File: src/rtl/demux_1to2_if.sv
// demux_1to2_if: stream bundle for the 1:2 demultiplexer.
// One valid/ready input stream with a destination select, and two
// valid/ready output streams. The slave modport is the demux side.
// Optional per-channel accept counters exist when DEMUX_1TO2_COUNT_EN is defined.
interface demux_1to2_if #(
  parameter int unsigned WIDTH = 32
);
  localparam int unsigned CNT_W = 16;

  logic             in_valid;
  logic             in_ready;
  logic             in_sel;
  logic [WIDTH-1:0] in_data;
  logic             out0_valid;
  logic             out0_ready;
  logic [WIDTH-1:0] out0_data;
  logic             out1_valid;
  logic             out1_ready;
  logic [WIDTH-1:0] out1_data;
`ifdef DEMUX_1TO2_COUNT_EN
  logic [CNT_W-1:0] cnt0;
  logic [CNT_W-1:0] cnt1;
`endif

  modport slave (
    input  in_valid, in_sel, in_data, out0_ready, out1_ready,
    output in_ready, out0_valid, out0_data, out1_valid, out1_data
`ifdef DEMUX_1TO2_COUNT_EN
    , output cnt0, cnt1
`endif
  );

  modport master (
    output in_valid, in_sel, in_data, out0_ready, out1_ready,
    input  in_ready, out0_valid, out0_data, out1_valid, out1_data
`ifdef DEMUX_1TO2_COUNT_EN
    , input cnt0, cnt1
`endif
  );
endinterface

File: src/rtl/demux_1to2.sv
// demux_1to2: registered 1:2 stream demultiplexer.
// Each output channel has a one-entry holding register; a transfer accepted
// at one edge is presented the following cycle. A blocked input stalls all
// traffic (head-of-line blocking). Define DEMUX_1TO2_COUNT_EN to add
// 16-bit wrapping per-channel accept counters (cnt0/cnt1).
module demux_1to2 #(
  parameter int unsigned WIDTH = 32
) (
  input logic          clk,
  input logic          rst_n,
  demux_1to2_if.slave  bus
);
  localparam int unsigned CNT_W = 16;

  logic             full0;
  logic             full1;
  logic [WIDTH-1:0] data0;
  logic [WIDTH-1:0] data1;
  logic             in_ready_c;
  logic             acc0;
  logic             acc1;
  logic             drain0;
  logic             drain1;

  // Input ready looks only at the selected channel; the selected channel can
  // take a new beat if it is empty or is draining this cycle.
  always_comb begin
    in_ready_c = 1'b0;
    acc0       = 1'b0;
    acc1       = 1'b0;
    drain0     = full0 & bus.out0_ready;
    drain1     = full1 & bus.out1_ready;
    if (bus.in_sel) begin
      in_ready_c = !full1 | bus.out1_ready;
    end else begin
      in_ready_c = !full0 | bus.out0_ready;
    end
    acc0 = bus.in_valid & in_ready_c & !bus.in_sel;
    acc1 = bus.in_valid & in_ready_c &  bus.in_sel;
  end

  // Holding registers: load on accept, clear full on drain unless reloaded.
  always_ff @(posedge clk) begin
    if (!rst_n) begin
      full0 <= 1'b0;
      full1 <= 1'b0;
      data0 <= '0;
      data1 <= '0;
    end else begin
      if (acc0) begin
        data0 <= bus.in_data;
        full0 <= 1'b1;
      end else if (drain0) begin
        full0 <= 1'b0;
      end
      if (acc1) begin
        data1 <= bus.in_data;
        full1 <= 1'b1;
      end else if (drain1) begin
        full1 <= 1'b0;
      end
    end
  end

  assign bus.in_ready   = in_ready_c;
  assign bus.out0_valid = full0;
  assign bus.out0_data  = data0;
  assign bus.out1_valid = full1;
  assign bus.out1_data  = data1;

`ifdef DEMUX_1TO2_COUNT_EN
  logic [CNT_W-1:0] cnt0_q;
  logic [CNT_W-1:0] cnt1_q;

  // Per-channel accept counters, wrapping at 16 bits.
  always_ff @(posedge clk) begin
    if (!rst_n) begin
      cnt0_q <= '0;
      cnt1_q <= '0;
    end else begin
      if (acc0) cnt0_q <= cnt0_q + CNT_W'(1);
      if (acc1) cnt1_q <= cnt1_q + CNT_W'(1);
    end
  end

  assign bus.cnt0 = cnt0_q;
  assign bus.cnt1 = cnt1_q;
`endif

endmodule

File: src/flat_wrapper.sv
// flat-port wrapper written by rule: the top's interface ports become plain ports
module demux_1to2_flat 
#(
  parameter int unsigned WIDTH = 32
)
  (clk, rst_n, bus_in_valid, bus_in_sel, bus_in_data, bus_out0_ready, bus_out1_ready, bus_in_ready, bus_out0_valid, bus_out0_data, bus_out1_valid, bus_out1_data);
  demux_1to2_if #(.WIDTH(WIDTH)) bus_i ();
  input logic clk;
  input logic rst_n;
  input wire logic [$bits(bus_i.in_valid)-1:0] bus_in_valid;
  input wire logic [$bits(bus_i.in_sel)-1:0] bus_in_sel;
  input wire logic [$bits(bus_i.in_data)-1:0] bus_in_data;
  input wire logic [$bits(bus_i.out0_ready)-1:0] bus_out0_ready;
  input wire logic [$bits(bus_i.out1_ready)-1:0] bus_out1_ready;
  output wire logic [$bits(bus_i.in_ready)-1:0] bus_in_ready;
  output wire logic [$bits(bus_i.out0_valid)-1:0] bus_out0_valid;
  output wire logic [$bits(bus_i.out0_data)-1:0] bus_out0_data;
  output wire logic [$bits(bus_i.out1_valid)-1:0] bus_out1_valid;
  output wire logic [$bits(bus_i.out1_data)-1:0] bus_out1_data;
  assign bus_i.in_valid = bus_in_valid;
  assign bus_i.in_sel = bus_in_sel;
  assign bus_i.in_data = bus_in_data;
  assign bus_i.out0_ready = bus_out0_ready;
  assign bus_i.out1_ready = bus_out1_ready;
  assign bus_in_ready = bus_i.in_ready;
  assign bus_out0_valid = bus_i.out0_valid;
  assign bus_out0_data = bus_i.out0_data;
  assign bus_out1_valid = bus_i.out1_valid;
  assign bus_out1_data = bus_i.out1_data;
  demux_1to2 #(.WIDTH(WIDTH)) u_core (.clk(clk), .rst_n(rst_n), .bus(bus_i));
endmodule
File: config.mk
export PLATFORM = ihp-sg13g2
export DESIGN_NAME = demux_1to2_flat
export DESIGN_NICKNAME = d
export VERILOG_FILES = /design/src/rtl/demux_1to2_if.sv /design/src/rtl/demux_1to2.sv /design/src/flat_wrapper.sv
export SDC_FILE = /design/constraint.sdc
export NUM_CORES = 1
export LEC_CHECK = 0
export CAP_MARGIN = 10
export CORE_ASPECT_RATIO = 1.4
export CORE_UTILIZATION = 61
export CTS_CLUSTER_DIAMETER = 30
export DETAILED_ROUTE_END_ITERATION = 10
export DONT_BUFFER_PORTS = 1
export PLACE_DENSITY_LB_ADDON = 0.08
export SYNTH_ARGS = -nofsm -noshare
export SYNTH_HDL_FRONTEND = slang
export SYNTH_SLANG_ARGS = --single-unit
export TNS_END_PERCENT = 10
File: constraint.sdc
create_clock -name clk -period 1.1 [get_ports clk]
set_input_delay 0.22 -clock clk [delete_from_list [all_inputs] [get_ports clk]]
set_output_delay 0.22 -clock clk [all_outputs]
set_load 0.05 [all_outputs]
# --- After elaboration in Yosys (flattened, before gate mapping) ---
# Index checks and enable logic that the tools add are counted.
word_totals:
  elab_cells: 21
  ff_bits: 66
  input_bits: 38
classes:
  n_reduce_logical: 5
  bitwise_logic: 7
  muxes: 5
ops:
  columns: ["op", "n"]
  rows:
  - ["1-bit AND", 5]
  - ["1-bit 2-to-1 mux", 5]
  - ["2-bit nonzero test", 2]
  - ["1-bit logical NOT", 3]
  - ["1-bit OR", 2]

# --- Longest topological paths before layout ---
# Gate-level depths: netlist of run 1.
depth:
  ltp_word: 6
  mapped_depth: 5
  depth_no_buf: 3

# --- Worst setup path after synthesis of run 1 ---
# Ideal clock, no wire load.
synth_path:
  path_type: "register to register"
  startpoint: "register u_core.full0 (netlist: u_core.bus.out0_valid)"
  endpoint: "register u_core.data0[10] (netlist: u_core.bus.out0_data[10])"
  path_buffers: 2
  required_time_ps: 978
  arrival_ps: 802
  setup_time_ps: 122
  setup_slack_ps: 177
  path_stages_with_launch: 6
  synth_period_minus_slack_ps: 923
  cell_sequence: "dfrbpq_1 -> nand2b_2 -> nand3b_1 -> buf_8 -> buf_16 -> mux2_1"
synth_via:
  elab_chain_len: 5
synth_lines:
  columns: ["element", "line_no", "rtl"]
  rows:
  - ["start: declaration", "demux_1to2.sv:15", "logic full0;"]
  - ["start signal: assignment", "demux_1to2.sv:45", "full0 <= 1'b0;"]
  - ["start signal: assignment", "demux_1to2.sv:52", "full0 <= 1'b1;"]
  - ["start signal: assignment", "demux_1to2.sv:54", "full0 <= 1'b0;"]
  - ["1-bit logical NOT", "demux_1to2.sv:36", "in_ready_c = !full0 | bus.out0_ready;"]
  - ["1-bit OR", "demux_1to2.sv:36", null]
  - ["1-bit 2-to-1 mux", "demux_1to2.sv:33", "if (bus.in_sel) begin"]
  - ["1-bit AND (2 in a row)", "demux_1to2.sv:38", "acc0 = bus.in_valid & in_ready_c & !bus.in_sel;"]
  - ["end signal: assignment", "demux_1to2.sv:51", "data0 <= bus.in_data;"]
  - ["end: declaration", "demux_1to2.sv:17", "logic [WIDTH-1:0] data0;"]
# Every way passes these cells.
# A chain may end at the register's enable or synchronous reset.

# --- Worst setup path after layout of run 1 ---
layout_path:
  startpoint: "register u_core.full1 (netlist: u_core.bus.out1_valid)"
  endpoint: "output port bus_in_ready"
layout_via:
  elab_chain_len: 3
layout_lines:
  columns: ["element", "line_no", "rtl"]
  rows:
  - ["start: declaration", "demux_1to2.sv:16", "logic full1;"]
  - ["start signal: assignment", "demux_1to2.sv:46", "full1 <= 1'b0;"]
  - ["start signal: assignment", "demux_1to2.sv:58", "full1 <= 1'b1;"]
  - ["start signal: assignment", "demux_1to2.sv:60", "full1 <= 1'b0;"]
  - ["1-bit logical NOT", "demux_1to2.sv:34", "in_ready_c = !full1 | bus.out1_ready;"]
  - ["1-bit OR", "demux_1to2.sv:34", null]
  - ["1-bit 2-to-1 mux", "demux_1to2.sv:33", null]
  - ["end: declaration", "flat_wrapper.sv:15", "output wire logic [$bits(bus_i.in_ready)-1:0] bus_in_ready;"]
# Every way passes these cells.

==> results of run 1 <==
-- power by group --
group / total [mW] / internal (mW) / switching, mW
registers: 3.63 / 3.40 / 0.232
clock network: 1.82 / 1.13 / 0.688
logic: 0.279 / 0.155 / 0.124
total: 5.73 / 4.68 / 1.04
-- kinds of logic after synthesis --
logic type	Yosys count	share of synthesized area (%)
DFF	66	55.9
muxes	65	20.5
and+or+nand+nor	100	15.9
buffers and inverters	20	7.24
AOI/OAI and AO/OA	2	0.314
other	1	0.125
-- synthesized netlist by cell type, drive strengths merged --
cell	n
tiehi	1
nand2b	2
mux2	65
inv	1
nand3	1
and2	96
buf	19
a21oi	2
dfrbpq	66
nand3b	1
-- layout make-up --
cell class / instances / share of cell area [%]
multi-input combinational: 167 / 32.8
timing repair buffer: 18 / 2.49
inverter: 1 / 0.0841
clock buffer: 17 / 6.05
tie: 66 / 7.40
sequential: 66 / 50.0
clock inverter: 14 / 1.18
-- registers in the layout (all words and copies together) (netlist names) --
| register | flops |
|---|---|
| u_core.bus.out0_valid | 1 |
| u_core.bus.out0_data | 32 |
| u_core.bus.out1_data | 32 |
| u_core.bus.out1_valid | 1 |
-- critical path, stage by stage (launching register included) --
cell and delay (ns):
dfrbpq_1 0.19, nand2b_2 0.07, mux2_2 0.23
-- how the worst max path moves through the flow --
| stage | startpoint | endpoint | slack (ns) | cells after the start |
|---|---|---|---|---|
| floorplan | u_core.bus.out0_valid | u_core.bus.out0_data[10] | 0.18 | 5 |
| global placement | bus_out0_ready | u_core.bus.out0_data[10] | 0.07 | 5 |
| detailed placement | bus_out0_ready | u_core.bus.out0_data[17] | 0.06 | 5 |
| CTS | u_core.bus.out0_valid | bus_in_ready | 0.02 | 2 |
| global route | u_core.bus.out1_valid | bus_in_ready | 0.0008 | 2 |
| finish | u_core.bus.out1_valid | bus_in_ready | 0.07 | 2 |
-- metrics by stage --
step / instances / instance area, µm²
floorplan: 319 / 6260
CTS: 346 / 6450
detailed placement: 315 / 5980
global placement: 315 / 5980
finish: 349 / 6480
global route: 349 / 6480
-- timing repair --
action,4_1_cts,5_1_grt
resized for setup,0,1
setup endpoints to repair,0,1
setup buffers,0,3
hold buffers,0,0
-- layer usage --
layer	vias up	global-route usage [%]	share of wire (%)
Metal1	996	-	-
Metal2	801	20.5	56
Metal3	9	12.3	44
Metal4	0	0	0.64
Metal5	-	0	0
==> results.yml, run 1 <==
power_and_ir_drop:
  power_leakage_nw: 214
  powerDensity_nw_per_um2: 885
  ir_worst_vdd_uv: 15200
  power_mw: 5.73
worst_hold_path:
  hp-start: "rst_n"
  hold_depth: 2
  min-delay-path-class: "primary input to flop"
  holdPathEnd: "u_core.bus.out1_valid"
cells_and_area:
  n_fill_cell: 408
  layout_common_cells: "and2_1 (96), tiehi (66), dfrbpq_1 (65)"
  register_area_um2: 3240
  multi_input_area_um2: 2130
  drive_above_1_share_pct: 9.17
  nNetsFinal: 375
  area_delta_synth_final_pct: 11.9
  final_common_cell: "and2_1"
  antenna_cells: 0
  utilization_pct: 70.0
yosys:
  yosys_warnings: 1
  yosysSeqAreaShare_pct: 55.9
  avgSynthCellArea_um2: 22.8
  synth_area_leaders: "dfrbpq_1 (56%), mux2_1 (19%), and2_1 (15%)"
  syn_inst: 254
  synth_top_area_cell: "dfrbpq_1"
  synthDistinctLibCells: 15
  syn_area_um2: 5790
  synth_top_area_share_pct: 55.9
  synth-seq-cells: 66
worst_setup_path:
  end_kind: "output pin"
  required_ns: 0.88
  critPathKind: "flop to output pin"
  critPathMaxFanout: 3
  reg2reg_depth: 6
  rrSetupSlack_ns: 0.09
  cp.arrival_ns: 0.81
  rr_startpoint: "u_core.bus.out0_valid"
  startpoint_type: "flop"
  r2r-end: "u_core.bus.out0_data[17]"
sta:
  hold_violations: 0
  fin_tns_setup_ns: 0
  layout_min_cycle_time_ns: 1.03
  grt_setup_unrepaired: "false"
  tightest_slew_ns: 0.265
  fmax_mhz: 967
  hold_slack_ns: 0.00931
  drv_fanout: 1
  fin_ws_ns: 0.0660
  finClkSkew_ns: 0.00189
  period_share_pct: 94.0
  drv_slew: 0
  setup-violations-final: 0
  relSlewSlack_pct: 89.4
grt:
  grt_use_total_pct: 7.92
  grt_pass1_vias: 2042
  grt_pass1_wl_um: 14400
  grt_max_degree: 98
  antenna_found_initial: 0
  grt.overflow.total: 0
detailed_routing:
  routedWlPerCell_um: 27.0
  metal3_length_um: 4130
  dr.first_iter.drc_count: 43
  drt-total-wl_um: 9430
  drc_errors: 0
  dr.pass1.iters: 4
  vias: 1806
  ant_nets: 0
  routed-wl-metal4_um: 60
  wl_metal2_um: 5240
  vias_per_cell: 5.17
cts:
  clkSinkCount: 66
  clock_path_buffers: 2
  cts_root_buffer: "buf_4"
  cts_made_buffers: 17
  clk_pin_slew_worst_paths_ns: 0.03
  cts_tree: "built"
  clk_latency_ns: 0.33
  htreeDepth: 4
floorplan:
  dieArea_um2: 17600
  start_util_pct: 62.5
  io_pins: 105
  coreArea_um2: 9250
  die_w_um: 117
  num_rows: 30
  taps: 0
  chipHeight_um: 150
run_status:
  status: "complete, but fails checks"
  violations: "fanout limit"
place:
  place_hpwl_um: 7080
  gp_congestion: 0.538
  post-place-ws_ns: 0.0616
  port_buffers: 0
job:
  maxCapViolCount: 0
Note: power is estimated with default switching activity, not from simulation.
==> inputs of run 2 (changes only) <==
- SETUP_SLACK_MARGIN: default -> 0.15
==> results.yml, run 2 (synthesis results as in run 1) <==
run_status:
  status: "complete, but fails checks"
  violations: "fanout limit"
sta:
  grt_setup_unrepaired: "true"
  layout_min_cycle_time_ns: 1.04
  drv_slew: 0
  setup-violations-final: 0
  tightest_slew_ns: 0.261
  fin_ws_ns: 0.0648
  finClkSkew_ns: 0.00218
  fin_tns_setup_ns: 0
  drv_fanout: 1
  relSlewSlack_pct: 89.6
  fmax_mhz: 966
  period_share_pct: 94.1
  hold_violations: 0
power_and_ir_drop:
  ir_worst_vdd_uv: 12700
  powerDensity_nw_per_um2: 868
  power_mw: 5.75
  power_leakage_nw: 209
grt:
  grt_pass1_wl_um: 14500
  grt_pass1_vias: 2058
  grt_max_degree: 98
  grt.overflow.total: 0
  antenna_found_initial: 0
  grt_use_total_pct: 7.97
cells_and_area:
  n_fill_cell: 398
  area_delta_synth_final_pct: 14.6
  final_common_cell: "and2_1"
  nNetsFinal: 383
  antenna_cells: 0
  layout_common_cells: "and2_1 (96), tiehi (66), dfrbpq_1 (65)"
  final_cells: 357
  drive_above_1_share_pct: 10.6
worst_setup_path:
  reg2reg_depth: 7
  critPathMaxFanout: 8
  required_ns: 1.31
  rrSetupSlack_ns: 0.06
  startpoint_type: "flop"
  rr_startpoint: "u_core.bus.out0_valid"
  r2r-end: "u_core.bus.out0_data[1]"
  end_kind: "flop"
  cp.arrival_ns: 1.25
  critPathKind: "flop to flop"
detailed_routing:
  dr.pass1.iters: 4
  routedWlPerCell_um: 26.9
  drc_errors: 0
  wl_metal2_um: 5340
  metal3_length_um: 4190
  routed-wl-metal4_um: 65
  vias_per_cell: 5.13
  drt-total-wl_um: 9590
  vias: 1832
  dr.first_iter.drc_count: 47
  ant_nets: 0
cts:
  clkSinkCount: 66
  clk_pin_slew_worst_paths_ns: 0.03
  cts_root_buffer: "buf_4"
  cts_made_buffers: 17
  cts_tree: "built"
  htreeDepth: 4
  clock_path_buffers: 2
  clk_latency_ns: 0.33
worst_hold_path:
  hold_depth: 2
  hp-start: "rst_n"
  holdPathEnd: "u_core.bus.out1_valid"
  min-delay-path-class: "primary input to flop"
floorplan:
  num_rows: 30
  coreArea_um2: 9250
  io_pins: 105
  start_util_pct: 62.5
  chipHeight_um: 150
  taps: 0
  dieArea_um2: 17600
  die_w_um: 117
place:
  gp_congestion: 0.538
  post-place-ws_ns: 0.0616
  port_buffers: 0
  place_hpwl_um: 7080
  post-place-cells: 315
job:
  maxCapViolCount: 0
[run 2: stage by stage]
step	util, %	hold slack [ns]	area (µm²)
after floorplan	-	0.376	6260
after global placement	64.7	0.299	5980
after detailed placement	64.7	0.298	5980
after CTS	70.0	0.0119	6480
after global routing	71.6	0.00549	6630
final	71.6	0.00308	6630
[run 2: worst max-delay path, stage by stage, from the launching register on]
cell	delay [ns]
dfrbpq_2	0.19
nand2b_2	0.06
buf_1	0.07
buf_2	0.07
nand3b_1	0.06
buf_2	0.10
buf_2	0.16
mux2_2	0.21
[run 2: layout make-up]
type | instances | area, µm² | area share (%)
Clock buffer | 17 | 392 | 5.91
Multi-Input combinational cell | 167 | 2130 | 32.1
Clock inverter | 14 | 76.2 | 1.15
Tie cell | 66 | 479 | 7.22
Timing Repair Buffer | 26 | 316 | 4.76
Sequential cell | 66 | 3240 | 48.8
Inverter | 1 | 5.44 | 0.0821
[run 2: worst max-delay path by stage]
stage	startpoint	endpoint	slack [ns]	depth (start not counted)
floorplan	u_core.bus.out0_valid	u_core.bus.out0_data[10]	0.18	5
global placement	bus_out0_ready	u_core.bus.out0_data[10]	0.07	5
detailed placement	bus_out0_ready	u_core.bus.out0_data[17]	0.06	5
CTS	u_core.bus.out0_valid	bus_in_ready	0.05	2
global route	u_core.bus.out0_valid	bus_in_ready	0.01	2
finish	u_core.bus.out0_valid	u_core.bus.out0_data[1]	0.06	7
[run 2: what timing repair did]
| action | in CTS | in global routing |
|---|---|---|
| pin swaps | 0 | 1 |
| setup endpoints to repair | 13 | 54 |
| setup buffers | 3 | 8 |
| endpoints found under the hold margin | 0 | 0 |
| resized for setup | 1 | 11 |
| hold buffers | 0 | 0 |
[run 2: report_power, final]
part | internal, mW | total (mW) | switching (mW)
registers | 3.40 | 3.63 | 0.232
clock network | 1.13 | 1.82 | 0.688
logic | 0.177 | 0.305 | 0.129
[run 2: metal layers]
metal | vias up | global-route usage, % | share of wire [%]
Metal1 | 1011 | - | -
Metal2 | 812 | 20.7 | 56
Metal3 | 9 | 12.4 | 44
Metal4 | 0 | 0 | 0.68
Metal5 | - | 0 | 0
